===== src/rtl/weight_loader_pkg.sv =====
// ============================================================================
// Module      : weight_loader_pkg
// Description : Shared constants and state encoding for the kernel weight
//               loader and the 6-entry, 72-bit kernel weight buffer.
// Revision    : 1.0 - initial release
// ============================================================================
`default_nettype none

package weight_loader_pkg;

    localparam int BYTE_W      = 8;
    localparam int TAPS        = 9;
    localparam int NUM_KERNELS = 6;
    localparam int IDX_W       = 3;
    localparam int KWORD_W     = BYTE_W * TAPS;
    localparam int BCNT_W      = 4;

    typedef enum logic [1:0] {
        IDLE  = 2'd0,
        LOAD  = 2'd1,
        FLUSH = 2'd2,
        DONE  = 2'd3
    } state_t;

endpackage

`default_nettype wire


===== src/rtl/weight_loader_if.sv =====
// ============================================================================
// Module      : weight_loader_if
// Description : Byte stream handshake from upstream plus the write port of
//               the kernel weight buffer.
// Revision    : 1.0 - initial release
// ============================================================================
`default_nettype none

interface weight_loader_if;
    import weight_loader_pkg::*;

    logic                in_valid;
    logic [BYTE_W-1:0]   in_data;
    logic                in_ready;
    logic                readen;
    logic [IDX_W-1:0]    in_index;
    logic [KWORD_W-1:0]  weight_data;

    // Upstream / environment side
    modport master (
        output in_valid, in_data,
        input  in_ready, readen, in_index, weight_data
    );

    // Loader side
    modport slave (
        input  in_valid, in_data,
        output in_ready, readen, in_index, weight_data
    );
endinterface

`default_nettype wire


===== src/rtl/weight_loader_packer.sv =====
// ============================================================================
// Module      : weight_packer
// Description : Shifts accepted weight bytes into a kernel word; emits the
//               packed 72-bit word with a one-cycle valid after every 9th byte.
// Revision    : 1.0 - initial release
// ============================================================================
`default_nettype none

module weight_packer
    import weight_loader_pkg::*;
(
    input  wire logic                clk,
    input  wire logic                rst,
    input  wire logic                clear_i,
    input  wire logic                accept_i,
    input  wire logic [BYTE_W-1:0]   data_i,
    output logic [KWORD_W-1:0]       word_o,
    output logic                     word_valid_o,
    output logic                     last_byte_o
);

    // Only the first eight bytes need staging; the ninth goes straight
    // into the output word, so the published word holds while the next
    // kernel streams in.
    logic [KWORD_W-BYTE_W-1:0] sreg_q;
    logic [BCNT_W-1:0]         bcnt_q;
    logic [KWORD_W-1:0]        word_q;
    logic                      valid_q;

    assign last_byte_o  = (bcnt_q == BCNT_W'(TAPS - 1));
    assign word_o       = word_q;
    assign word_valid_o = valid_q;

    // Byte shifting, tap counting and word publication
    always_ff @(posedge clk or posedge rst) begin
        if (rst) begin
            sreg_q  <= '0;
            bcnt_q  <= '0;
            word_q  <= '0;
            valid_q <= 1'b0;
        end else begin
            valid_q <= 1'b0;
            if (clear_i) begin
                sreg_q <= '0;
                bcnt_q <= '0;
            end else if (accept_i) begin
                sreg_q <= {sreg_q[KWORD_W-2*BYTE_W-1:0], data_i};
                if (last_byte_o) begin
                    bcnt_q  <= '0;
                    word_q  <= {sreg_q, data_i};
                    valid_q <= 1'b1;
                end else begin
                    bcnt_q <= bcnt_q + BCNT_W'(1);
                end
            end
        end
    end

endmodule

`default_nettype wire


===== src/rtl/weight_loader.sv =====
// ============================================================================
// Module      : weight_loader
// Description : Loads a programmable number of 3x3 kernels from a byte
//               stream into the kernel weight buffer and signals completion.
// Revision    : 1.0 - initial release
// ============================================================================
`default_nettype none

module weight_loader
    import weight_loader_pkg::*;
(
    input  wire logic              clk,
    input  wire logic              rst,
    input  wire logic              start,
    input  wire logic [IDX_W-1:0]  kernel_cnt,
    output logic                   busy,
    output logic                   done,
    weight_loader_if.slave         bus
);

    state_t            state_q, state_d;
    logic [IDX_W-1:0]  kc_q;
    logic [IDX_W-1:0]  kcnt_q;
    logic [IDX_W-1:0]  idx_q;

    logic              in_ready_w;
    logic              accept_w;
    logic              start_ok_w;
    logic              last_byte_w;
    logic              word_done_w;
    logic [IDX_W-1:0]  kc_clamp_w;

    assign start_ok_w  = start && (state_q == IDLE);
    assign accept_w    = bus.in_valid && in_ready_w;
    assign word_done_w = accept_w && last_byte_w;
    assign kc_clamp_w  = (kernel_cnt > IDX_W'(NUM_KERNELS)) ? IDX_W'(NUM_KERNELS)
                                                            : kernel_cnt;

    weight_packer u_packer (
        .clk          (clk),
        .rst          (rst),
        .clear_i      (start_ok_w),
        .accept_i     (accept_w),
        .data_i       (bus.in_data),
        .word_o       (bus.weight_data),
        .word_valid_o (bus.readen),
        .last_byte_o  (last_byte_w)
    );

    assign bus.in_ready = in_ready_w;
    assign bus.in_index = idx_q;

    // State register
    always_ff @(posedge clk or posedge rst) begin
        if (rst) begin
            state_q <= IDLE;
        end else begin
            state_q <= state_d;
        end
    end

    // Next-state and state-decoded outputs
    always_comb begin
        state_d    = state_q;
        in_ready_w = 1'b0;
        busy       = 1'b1;
        done       = 1'b0;
        case (state_q)
            IDLE: begin
                busy = 1'b0;
                if (start) begin
                    state_d = (kc_clamp_w == '0) ? DONE : LOAD;
                end
            end
            LOAD: begin
                in_ready_w = 1'b1;
                // kc_q is at least 1 here, so kc_q-1 cannot underflow
                if (word_done_w && (kcnt_q == kc_q - IDX_W'(1))) begin
                    state_d = FLUSH;
                end
            end
            FLUSH: begin
                state_d = DONE;
            end
            DONE: begin
                done    = 1'b1;
                state_d = IDLE;
            end
            default: begin
                state_d = IDLE;
            end
        endcase
    end

    // Kernel count latch, kernel counter and write index
    always_ff @(posedge clk or posedge rst) begin
        if (rst) begin
            kc_q   <= '0;
            kcnt_q <= '0;
            idx_q  <= '0;
        end else if (start_ok_w) begin
            kc_q   <= kc_clamp_w;
            kcnt_q <= '0;
        end else if (word_done_w) begin
            idx_q  <= kcnt_q;
            kcnt_q <= kcnt_q + IDX_W'(1);
        end
    end

endmodule

`default_nettype wire


===== src/flat_wrapper.sv =====
// flat-port wrapper written by rule: the top's interface ports become plain ports
module weight_loader_flat import weight_loader_pkg::*;
  (clk, rst, start, kernel_cnt, busy, done, bus_in_valid, bus_in_data, bus_in_ready, bus_readen, bus_in_index, bus_weight_data);
  weight_loader_if bus_i ();
  input  wire logic clk;
  input  wire logic rst;
  input  wire logic start;
  input  wire logic [IDX_W-1:0] kernel_cnt;
  output logic busy;
  output logic done;
  input wire logic [$bits(bus_i.in_valid)-1:0] bus_in_valid;
  input wire logic [$bits(bus_i.in_data)-1:0] bus_in_data;
  output wire logic [$bits(bus_i.in_ready)-1:0] bus_in_ready;
  output wire logic [$bits(bus_i.readen)-1:0] bus_readen;
  output wire logic [$bits(bus_i.in_index)-1:0] bus_in_index;
  output wire logic [$bits(bus_i.weight_data)-1:0] bus_weight_data;
  assign bus_i.in_valid = bus_in_valid;
  assign bus_i.in_data = bus_in_data;
  assign bus_in_ready = bus_i.in_ready;
  assign bus_readen = bus_i.readen;
  assign bus_in_index = bus_i.in_index;
  assign bus_weight_data = bus_i.weight_data;
  weight_loader u_core (.clk(clk), .rst(rst), .start(start), .kernel_cnt(kernel_cnt), .busy(busy), .done(done), .bus(bus_i));
endmodule

===== config.mk =====
export PLATFORM = ihp-sg13g2
export DESIGN_NAME = weight_loader_flat
export DESIGN_NICKNAME = d
export VERILOG_FILES = /design/src/rtl/weight_loader_pkg.sv /design/src/rtl/weight_loader_if.sv /design/src/rtl/weight_loader_packer.sv /design/src/rtl/weight_loader.sv /design/src/flat_wrapper.sv
export SDC_FILE = /design/constraint.sdc
export NUM_CORES = 1
export LEC_CHECK = 0
export BUFFER_PORTS_ARGS = -buffer_cell sg13g2_buf_2
export CAP_MARGIN = 40
export CORE_UTILIZATION = 38
export DETAILED_ROUTE_END_ITERATION = 8
export HOLD_SLACK_MARGIN = 0.08
export PLACE_DENSITY = 0.66
export REMOVE_ABC_BUFFERS = 1
export SYNTH_ARGS = -nofsm -noshare
export SYNTH_HDL_FRONTEND = slang
export SYNTH_HIERARCHICAL = 1
export SYNTH_SLANG_ARGS = --single-unit

===== constraint.sdc =====
create_clock -name clk -period 3.7 [get_ports clk]
set_clock_uncertainty 0.2 [all_clocks]
set_input_delay 0.74 -clock clk [delete_from_list [all_inputs] [get_ports clk]]
set_output_delay 0.74 -clock clk [all_outputs]
set_load 0.1 [all_outputs]

==> metrics.json, run 1 <==
{
  "synth": {
    "yosys.cell_count.top_type": "sg13g2_dfrbpq_1",
    "most_used_dff_post_synth": "sg13g2_dfrbpq_1",
    "synth.cell_area_um2": 11290,
    "synth-warning-count": 5,
    "synth.lib_cells_used.distinct": 28,
    "yosys_register_bits": 152,
    "post-synth-top-area-fraction": 0.6597,
    "mean_post_synth_cell_area_um2": 21.87,
    "netlist_instances": 516,
    "synth_top_cell_by_area": "sg13g2_dfrbpq_1",
    "muxShareOfSynthArea": 0.1222,
    "combinational_family_with_the_most_area_after_synthesis": "multiplexers",
    "synth_compound_area_frac": 0.05915,
    "synth.top_cells.by_count": "152 x sg13g2_dfrbpq_1, 133 x sg13g2_nand2_1, 76 x sg13g2_mux2_1",
    "yosys.area_share.simple": 0.1159,
    "synth_xor_xnor_area_share": 0.007716,
    "synth.yosys.seq_area_share": 0.6597,
    "ys_top_cells_by_area": "sg13g2_dfrbpq_1 66%, sg13g2_mux2_1 12%, sg13g2_nand2_1 8.6%, sg13g2_a21oi_1 5.3%, sg13g2_buf_8 1.5%"
  },
  "pwr": {
    "ir_drop_mv": 4.512,
    "cellLeakagePower_uw": 1.068,
    "power_density_nw_per_um2": 511.0
  },
  "clock_tree": {
    "tritoncts": "done",
    "ctsHoldBuffers": 0,
    "clkSlewWorstSetupHoldPaths_ns": 0.02,
    "number_of_clock_buffers_inserted_by_tritoncts": 49,
    "tritoncts_num_sinks": 152,
    "clock_tree.buffer_depth": 3,
    "level_count_of_the_clock_h_tree": 5,
    "post_cts_resize_count": 0,
    "post-cts-setup-buffer-count": 0,
    "clock_tree.root_cell": "sg13g2_buf_8",
    "clk-insertion-delay-late_ns": 0.37
  },
  "floorplanning": {
    "floorplan.core_area_um2": 29230,
    "tapCellCount": 0,
    "num_io_pins": 94,
    "initial_core_utilization": 0.3862,
    "die-area_um2": 42990,
    "placementRows": 45,
    "fp.dieW_um": 207.3,
    "chipHeight_um": 207.3
  },
  "setup_path": {
    "critical_path_class": "in -> reg",
    "startpoint_class": "primary input",
    "crit-reg2reg-launch": "u_core/state_q[0]",
    "worst-endpoint-arrival_ns": 2.04,
    "critical_path.startpoint": "bus_in_valid",
    "worstReg2RegEnd": "u_core/u_packer/word_o[64]",
    "critical_path.endpoint_type": "flop",
    "required_arrival_time_at_the_worst_endpoint_ns": 3.74,
    "timing.critical_path.fanout_max": 8,
    "rr_worst_depth": 8,
    "reg2reg_slack_ns": 1.71
  },
  "drt": {
    "metal4_wirelength_um": 229,
    "drt-vias-per-instance": 5.912,
    "metal3WireLength_um": 8465,
    "1st_pass_router_iterations": 4,
    "drt-wirelength-per-cell_um": 26.68,
    "topRoutingLayerUsed": "Metal4",
    "wl_um": 18710,
    "post-route-drc-count": 0,
    "ant_nets": 0,
    "drt_iter0_drc": 184,
    "wl_metal2_um": 10010,
    "vias": 4144
  },
  "placed_design": {
    "place_area_um2": 12270,
    "gp_routability_congestion": 0.5168,
    "numPortBuffers": 93,
    "total_half_perimeter_wirelength_after_legalization_and_detailed_placement_um": 14050
  },
  "cells_and_area": {
    "final_layout_size_suffix_gt1_frac": 0.2126,
    "synth_to_final_area_change_pct": 22.38,
    "nNetsFinal": 710,
    "stdcell_area_um2": 13810,
    "diodes": 0,
    "final_util": 0.4726
  },
  "hold_path": {
    "worst_hold_start": "u_core/u_packer/sreg_q[61]",
    "min_path_type": "reg -> reg",
    "min_delay_worst_endpoint": "u_core/u_packer/sreg_q[61]",
    "count_of_cells_along_the_worst_hold_path": 2
  },
  "sta": {
    "achievable-frequency_mhz": 501.4,
    "report.final.setup_viol": 0,
    "rsz_0062_raised_after_global_routing": "false",
    "worst_slew_margin_rel": 0.9034,
    "pin_slew_with_the_least_headroom_to_its_limit_ns": 0.2423,
    "finalHoldViolations": 0,
    "finalWorstPathRequiredPeriod_ns": 1.994,
    "slew_viol_final": 0,
    "post-route-period-util": 0.5390,
    "totalNegativeSetupSlack_ns": 0,
    "fanout_violations": 1,
    "finalHoldWorstSlack_ns": 0.09572
  },
  "grt": {
    "grt_pass1_wl_um": 29920,
    "antenna_found_initial": 0,
    "maximum_number_of_pins_on_one_net_before_global_route_repair": 17,
    "grt.overflow.total": 0,
    "via_count_of_the_first_global_routing_pass": 4508,
    "groute.usage.overall": 0.05977
  },
  "run_status": {
    "violated_checks": "fanout limit",
    "outcome": "complete, but fails checks"
  },
  "flow_run": {
    "drv_cap": 0
  }
}
## area by class of cell
cell class,instances,area [µm²]
Fill cell,1618,15420
Sequential cell,152,7446
Multi-Input combinational cell,324,3442
Clock buffer,49,1504
Timing Repair Buffer,159,1326
Inverter,9,50.80
Clock inverter,8,43.55
## report_power, final
group	internal [µW]	total, µW	switching (µW)
clock	1290	1840	552
combinational	537	1900	1360
sequential	3060	3320	259
## kinds of logic (layout without fill, tap and decap cells)
group                  after synthesis  count (layout)
buffers and inverters               40             225
flip-flops                         152             152
AND/OR/NAND/NOR                    169             169
XOR/XNOR                             6               6
AO/OA/AOI/OAI                       73              73
multiplexers                        76              76
## placed cells by master (no fill, tap or decap), types with 3 or more instances in the layout
cell / Yosys / routed
sg13g2_buf_16: 0 / 16
sg13g2_buf_1: 22 / 64
sg13g2_nand2_1: 133 / 133
sg13g2_nand3_1: 3 / 3
sg13g2_xor2_1: 5 / 5
sg13g2_o21ai_1: 6 / 6
sg13g2_buf_8: 7 / 33
sg13g2_dfrbpq_1: 152 / 152
sg13g2_buf_2: 1 / 95
sg13g2_nor2_1: 8 / 8
sg13g2_nor2b_1: 3 / 3
sg13g2_and2_1: 5 / 5
sg13g2_inv_1: 8 / 16
sg13g2_nand2b_1: 3 / 3
sg13g2_a21oi_1: 66 / 66
sg13g2_mux2_1: 76 / 76
## worst max path at each step
stage          cells past startpoint                          to
3_3_place_gp                       8  u_core/u_packer/word_o[43]
6_report                           8  u_core/u_packer/word_o[64]
3_5_place_dp                       8  u_core/u_packer/word_o[35]
4_1_cts                            8  u_core/u_packer/word_o[64]
5_1_grt                            8   u_core/u_packer/word_o[3]
2_1_floorplan                      4   u_core/u_packer/word_o[0]
## flip-flops by register name, summed over array words and instances (netlist names)
register / count
u_core/bus.in_index: 3
u_core/kcnt_q: 3
u_core/u_packer/word_valid_o: 1
u_core/state_q: 2
u_core/u_packer/sreg_q: 64
u_core/kc_q: 3
u_core/u_packer/bcnt_q: 4
u_core/u_packer/word_o: 72
## metal layers
layer   GRT usage  vias up
Metal5          0        -
Metal4          0        0
Metal3    0.09797       56
Metal2     0.1457     1868
Metal1          -     2220
## worst max-delay path: stages
cell,delay (ns)
sg13g2_buf_2,0.06
sg13g2_and2_1,0.16
sg13g2_inv_2,0.06
sg13g2_or4_1,0.32
sg13g2_buf_2,0.18
sg13g2_buf_2,0.14
sg13g2_buf_1,0.19
sg13g2_mux2_1,0.18
## through the flow
| step | cells | worst slack (ns) | power [µW] |
|---|---|---|---|
| 2_1_floorplan | 485 | -0.1069 | 4854 |
| 3_3_place_gp | 644 | 1.406 | 5220 |
| 3_5_place_dp | 644 | 1.330 | 5267 |
| 4_1_cts | 701 | 1.699 | 7122 |
| 5_1_grt | 701 | 1.571 | 7332 |
| 6_report | 701 | 1.706 | 7059 |
(Power assumes the default switching activity.)
==> run 2, diff against run 1 <==
==> constraint.sdc (replaced) <==
create_clock -name clk -period 1.75 [get_ports clk]
set_clock_uncertainty 0.2 [all_clocks]
set_input_delay 0.35 -clock clk [delete_from_list [all_inputs] [get_ports clk]]
set_output_delay 0.35 -clock clk [all_outputs]
set_load 0.1 [all_outputs]
==> metrics.json, run 2 (synthesis results as in run 1) <==
{
  "sta": {
    "totalNegativeSetupSlack_ns": 0,
    "post-route-worst-setup-slack_ns": 0.05908,
    "finalHoldWorstSlack_ns": 0.09947,
    "slew_viol_final": 0,
    "rsz_0062_raised_after_global_routing": "false",
    "finalWorstPathRequiredPeriod_ns": 1.691,
    "post-route-period-util": 0.9662,
    "pin_slew_with_the_least_headroom_to_its_limit_ns": 0.2280,
    "worst_slew_margin_rel": 0.9091,
    "achievable-frequency_mhz": 591.4,
    "finalHoldViolations": 0,
    "report.final.setup_viol": 0,
    "fanout_violations": 1
  },
  "pwr": {
    "p_clk_frac": 0.259,
    "p_sw_uw": 4613,
    "power.share.switching": 0.3077,
    "pwr-share-seq": 0.468,
    "share_comb_of_total_power": 0.273,
    "ir_drop_mv": 11.80,
    "cellLeakagePower_uw": 1.052,
    "cellInternalPower_uw": 10380,
    "power_density_nw_per_um2": 1052
  },
  "grt": {
    "antenna_found_initial": 0,
    "grt.overflow.total": 0,
    "via_count_of_the_first_global_routing_pass": 4615,
    "maximum_number_of_pins_on_one_net_before_global_route_repair": 17,
    "groute.usage.overall": 0.06091,
    "grt_pass1_wl_um": 30360
  },
  "placed_design": {
    "total_half_perimeter_wirelength_after_legalization_and_detailed_placement_um": 14300,
    "post-place-ws_ns": 0.04402,
    "gp_routability_congestion": 0.5165,
    "place_area_um2": 12470,
    "numPortBuffers": 93,
    "dp.cells": 652
  },
  "cells_and_area": {
    "synth_to_final_area_change_pct": 26.31,
    "number_of_flip_flops_under_the_largest_register_name": 72,
    "layout.cells.most_common": "sg13g2_dfrbpq_1",
    "instances_no_fill": 723,
    "final_layout_size_suffix_gt1_frac": 0.2434,
    "diodes": 0,
    "stdcell_area_um2": 14260,
    "commonest_cells_after_routing_fill_and_taps_aside": "152 x sg13g2_dfrbpq_1, 133 x sg13g2_nand2_1, 112 x sg13g2_buf_2, 76 x sg13g2_mux2_1, 66 x sg13g2_a21oi_1",
    "nNetsFinal": 732
  },
  "clock_tree": {
    "tritoncts_num_sinks": 152,
    "tritoncts": "done",
    "clkSlewWorstSetupHoldPaths_ns": 0.03,
    "level_count_of_the_clock_h_tree": 5,
    "number_of_clock_buffers_inserted_by_tritoncts": 49,
    "post-cts-setup-buffer-count": 0,
    "clock_tree.buffer_depth": 3,
    "clock_tree.root_cell": "sg13g2_buf_8",
    "clk-insertion-delay-late_ns": 0.36
  },
  "setup_path": {
    "worst-endpoint-arrival_ns": 1.72,
    "required_arrival_time_at_the_worst_endpoint_ns": 1.78,
    "critical_path_class": "in -> reg",
    "timing.critical_path.fanout_max": 8,
    "startpoint_class": "primary input",
    "critical_path.endpoint_type": "flop"
  },
  "floorplanning": {
    "chipHeight_um": 207.3,
    "placementRows": 45,
    "floorplan.core_area_um2": 29230,
    "die-area_um2": 42990,
    "fp.dieW_um": 207.3,
    "num_io_pins": 94,
    "tapCellCount": 0,
    "initial_core_utilization": 0.3862
  },
  "drt": {
    "drt-wirelength-per-cell_um": 26.41,
    "drt_iter0_drc": 180,
    "1st_pass_router_iterations": 4,
    "vias": 4227,
    "wl_um": 19090,
    "ant_nets": 0,
    "drt-vias-per-instance": 5.846,
    "post-route-drc-count": 0
  },
  "run_status": {
    "outcome": "complete, but fails checks",
    "violated_checks": "fanout limit"
  },
  "flow_run": {
    "drv_cap": 0
  },
  "hold_path": {
    "min_path_type": "reg -> reg"
  }
}
[run 2: changes by cell type in the layout (fill, tap and decap cells not counted), sizes merged]
cell | previous run | this run
dlygate4sd3 | 0 | 14
buf | 208 | 216
[run 2: through the flow]
step,util,power (µW)
after floorplan,-,10260
after global placement,0.4268,11080
after detailed placement,0.4268,11180
after CTS,0.4875,15110
after global routing,0.4878,15550
final,0.4878,14990
[run 2: final cells by class]
cell class	instances	area, µm²
fillers	1605	14970
flip-flops and latches	152	7446
multi-input cells	324	3442
repair buffers	181	1771
clock buffers	49	1504
inverters	9	50.80
clock inverters	8	43.55
[run 2: critical path: stages]
cell and delay [ns]:
sg13g2_dlygate4sd3_1 0.35, sg13g2_buf_2 0.08, sg13g2_inv_1 0.05, sg13g2_nor2_2 0.08, sg13g2_buf_2 0.13, sg13g2_buf_2 0.15, sg13g2_nand3_1 0.09, sg13g2_dlygate4sd3_1 0.40
sg13g2_o21ai_1 0.04
[run 2: worst paths after layout]
| kind | startpoint | slack (ns) | to | cells after the start |
|---|---|---|---|---|
| min in group asynchronous | rst | 0.43 | u_core/state_q[0] | 3 |
| max reg2reg | u_core/state_q[0] | 0.16 | u_core/u_packer/sreg_q[35] | 8 |
| min | u_core/u_packer/sreg_q[62] | 0.1 | u_core/u_packer/sreg_q[62] | 2 |
| max | start | 0.06 | u_core/kc_q[0] | 9 |
| max in group asynchronous | rst | 0.42 | u_core/u_packer/sreg_q[59] | 5 |
| min reg2reg | u_core/u_packer/sreg_q[62] | 0.1 | u_core/u_packer/sreg_q[62] | 2 |
[run 2: layer usage]
layer | wire, µm | track usage | part of all wire | vias up
Metal1 | - | - | - | 2266
Metal2 | 10160 | 0.1448 | 0.53 | 1923
Metal3 | 8703 | 0.1016 | 0.46 | 38
Metal4 | 227 | 0.001450 | 0.012 | 0
Metal5 | 0 | 0 | 0 | -
[run 2: what timing repair did]
action / 4_1_cts / 5_1_grt
hold endpoints to repair: 24 / 0
hold buffers: 14 / 0
resized for setup: 0 / 4
endpoints found under the setup margin: 0 / 12
[run 2: power groups by stage]
stage / combinational [µW] / sequential, µW / clock [µW]
finish: 4090 / 7020 / 3880
global route: 4310 / 7150 / 4090
CTS: 4120 / 7050 / 3930
detailed placement: 4100 / 7080 / 0
global placement: 4040 / 7040 / 0
floorplan: 1330 / 8930 / 0
==> run 3, diff against run 2 <==
--- a/config.mk
+++ b/config.mk
@@ -11,6 +11,7 @@
 export DETAILED_ROUTE_END_ITERATION = 8
 export HOLD_SLACK_MARGIN = 0.08
 export PLACE_DENSITY = 0.66
+export RECOVER_POWER = 25
 export REMOVE_ABC_BUFFERS = 1
 export SYNTH_ARGS = -nofsm -noshare
 export SYNTH_HDL_FRONTEND = slang
==> metrics.json, run 3 (synthesis results as in run 1) <==
{
  "run_status": {
    "outcome": "complete, but fails checks",
    "violated_checks": "fanout limit"
  },
  "cells_and_area": {
    "register_area_um2": 7446,
    "diodes": 0,
    "number_of_flip_flops_under_the_largest_register_name": 72,
    "layout.cells.most_common": "sg13g2_dfrbpq_1",
    "nNetsFinal": 732,
    "multi_input_area_um2": 3442,
    "layout.filler_cells": 1611,
    "instances_no_fill": 723,
    "stdcell_area_um2": 14170,
    "synth_to_final_area_change_pct": 25.51,
    "final_layout_size_suffix_gt1_frac": 0.2268,
    "commonest_cells_after_routing_fill_and_taps_aside": "152 x sg13g2_dfrbpq_1, 133 x sg13g2_nand2_1, 106 x sg13g2_buf_2, 76 x sg13g2_mux2_1, 66 x sg13g2_a21oi_1"
  },
  "sta": {
    "finalWorstPathRequiredPeriod_ns": 1.699,
    "slew_viol_final": 0,
    "pin_slew_with_the_least_headroom_to_its_limit_ns": 0.2459,
    "post-route-worst-setup-slack_ns": 0.05081,
    "report.final.setup_viol": 0,
    "achievable-frequency_mhz": 588.5,
    "rsz_0062_raised_after_global_routing": "false",
    "post-route-period-util": 0.9710,
    "fanout_violations": 1,
    "worst_slew_margin_rel": 0.9019,
    "totalNegativeSetupSlack_ns": 0,
    "finalHoldViolations": 0
  },
  "grt": {
    "maximum_number_of_pins_on_one_net_before_global_route_repair": 17,
    "grt.overflow.total": 0,
    "antenna_found_initial": 0,
    "grt_pass1_wl_um": 30360,
    "groute.usage.overall": 0.06091,
    "via_count_of_the_first_global_routing_pass": 4615
  },
  "setup_path": {
    "reg2reg_slack_ns": 0.16,
    "rr_worst_depth": 7,
    "cpLargestDelayFamily": "buffers and inverters",
    "startpoint_class": "primary input",
    "critical_path_class": "in -> reg",
    "critical_path.endpoint_type": "flop",
    "worst-endpoint-arrival_ns": 1.73,
    "cp_cell_sequence": "dlygate4sd3_1 -> buf_2 -> inv_1 -> nor2_2 -> buf_2 -> buf_2 -> nand3_1 -> dlygate4sd3_1 -> o21ai_1",
    "crit-reg2reg-launch": "u_core/state_q[1]",
    "path_depth": 9,
    "worstReg2RegEnd": "u_core/kc_q[0]",
    "cpPeakStageDelay_ns": 0.40,
    "crit_top_cell": "sg13g2_buf_2",
    "required_arrival_time_at_the_worst_endpoint_ns": 1.78,
    "critical_path.n_buffers_inverters": 6,
    "crit_path_top_delay_cell": "sg13g2_dlygate4sd3_1",
    "timing.critical_path.fanout_max": 8
  },
  "hold_path": {
    "min_delay_worst_endpoint": "u_core/u_packer/sreg_q[62]",
    "worst_hold_start": "u_core/u_packer/sreg_q[62]",
    "count_of_cells_along_the_worst_hold_path": 2,
    "min_path_type": "reg -> reg"
  },
  "pwr": {
    "power_density_nw_per_um2": 1057,
    "ir_drop_mv": 11.91,
    "cellLeakagePower_uw": 1.055,
    "report.power.total_uw": 14980
  },
  "clock_tree": {
    "tritoncts": "done",
    "tritoncts_num_sinks": 152,
    "clk-insertion-delay-late_ns": 0.36,
    "clkSlewWorstSetupHoldPaths_ns": 0.03,
    "level_count_of_the_clock_h_tree": 5,
    "clock_tree.buffer_depth": 3,
    "post-cts-setup-buffer-count": 0,
    "number_of_clock_buffers_inserted_by_tritoncts": 49,
    "clock_tree.root_cell": "sg13g2_buf_8"
  },
  "placed_design": {
    "total_half_perimeter_wirelength_after_legalization_and_detailed_placement_um": 14300,
    "numPortBuffers": 93,
    "place_area_um2": 12470,
    "dp.cells": 652,
    "post-place-ws_ns": 0.04402,
    "gp_routability_congestion": 0.5165
  },
  "drt": {
    "ant_nets": 0,
    "drt-wirelength-per-cell_um": 26.39,
    "metal4_wirelength_um": 243,
    "1st_pass_router_iterations": 4,
    "wl_um": 19080,
    "topRoutingLayerUsed": "Metal4",
    "metal3WireLength_um": 8688,
    "drt_iter0_drc": 192,
    "wl_metal2_um": 10150,
    "vias": 4235,
    "drt-vias-per-instance": 5.858,
    "post-route-drc-count": 0
  },
  "floorplanning": {
    "fp.dieW_um": 207.3,
    "tapCellCount": 0,
    "chipHeight_um": 207.3,
    "floorplan.core_area_um2": 29230,
    "placementRows": 45,
    "num_io_pins": 94,
    "initial_core_utilization": 0.3862,
    "die-area_um2": 42990
  },
  "flow_run": {
    "drv_cap": 0
  }
}
run 3: cell count changes in the layout (fill, tap and decap cells not counted):
cell and delta:
sg13g2_buf_8 -4, sg13g2_buf_2 -6, sg13g2_buf_1 +12, sg13g2_buf_4 -2
run 3: layer usage:
metal,up-vias,track usage
Metal1,2269,-
Metal5,-,0
Metal4,0,0.001450
Metal2,1921,0.1448
Metal3,45,0.1016
run 3: repair_timing:
action,CTS,global route
setup endpoints to repair,0,12
hold buffers,14,0
gates resized for setup,0,4
endpoints found under the hold margin,24,0
run 3: worst min-delay path, delay by kind of cell (launching register included):
kind,cells,cell delay [ns]
flip-flops,1,0.17
AO/OA/AOI/OAI,1,0.05
AND/OR/NAND/NOR,1,0.04
run 3: worst max path at each step:
stage / startpoint / to / slack (ns)
final: start / u_core/kc_q[0] / 0.05
after global routing: start / u_core/kc_q[0] / 0.0004
after CTS: start / u_core/kc_q[0] / 0.02
after detailed placement: bus_in_valid / u_core/u_packer/sreg_q[35] / 0.04
after global placement: bus_in_valid / u_core/u_packer/sreg_q[42] / 0.12
after floorplan: u_core/state_q[0] / u_core/u_packer/word_o[0] / -2.04
run 3: final cells by class:
| type | count | area share |
|---|---|---|
| multi-input combinational | 324 | 0.2430 |
| clock inverter | 8 | 0.003074 |
| sequential | 152 | 0.5256 |
| timing repair buffer | 181 | 0.1186 |
| inverter | 9 | 0.003586 |
| clock buffer | 49 | 0.1062 |
run 3: power by group:
| part | switching (µW) | internal, µW | total [µW] |
|---|---|---|---|
| sequential | 552 | 6470 | 7020 |
| clock | 1160 | 2720 | 3880 |
| combinational | 2900 | 1180 | 4080 |
run 3: per-stage QoR:
step,util,hold slack (ns)
floorplan,-,0.07747
global placement,0.4268,0.08928
detailed placement,0.4268,0.09656
CTS,0.4875,0.09256
global route,0.4847,0.09380
finish,0.4847,0.09923
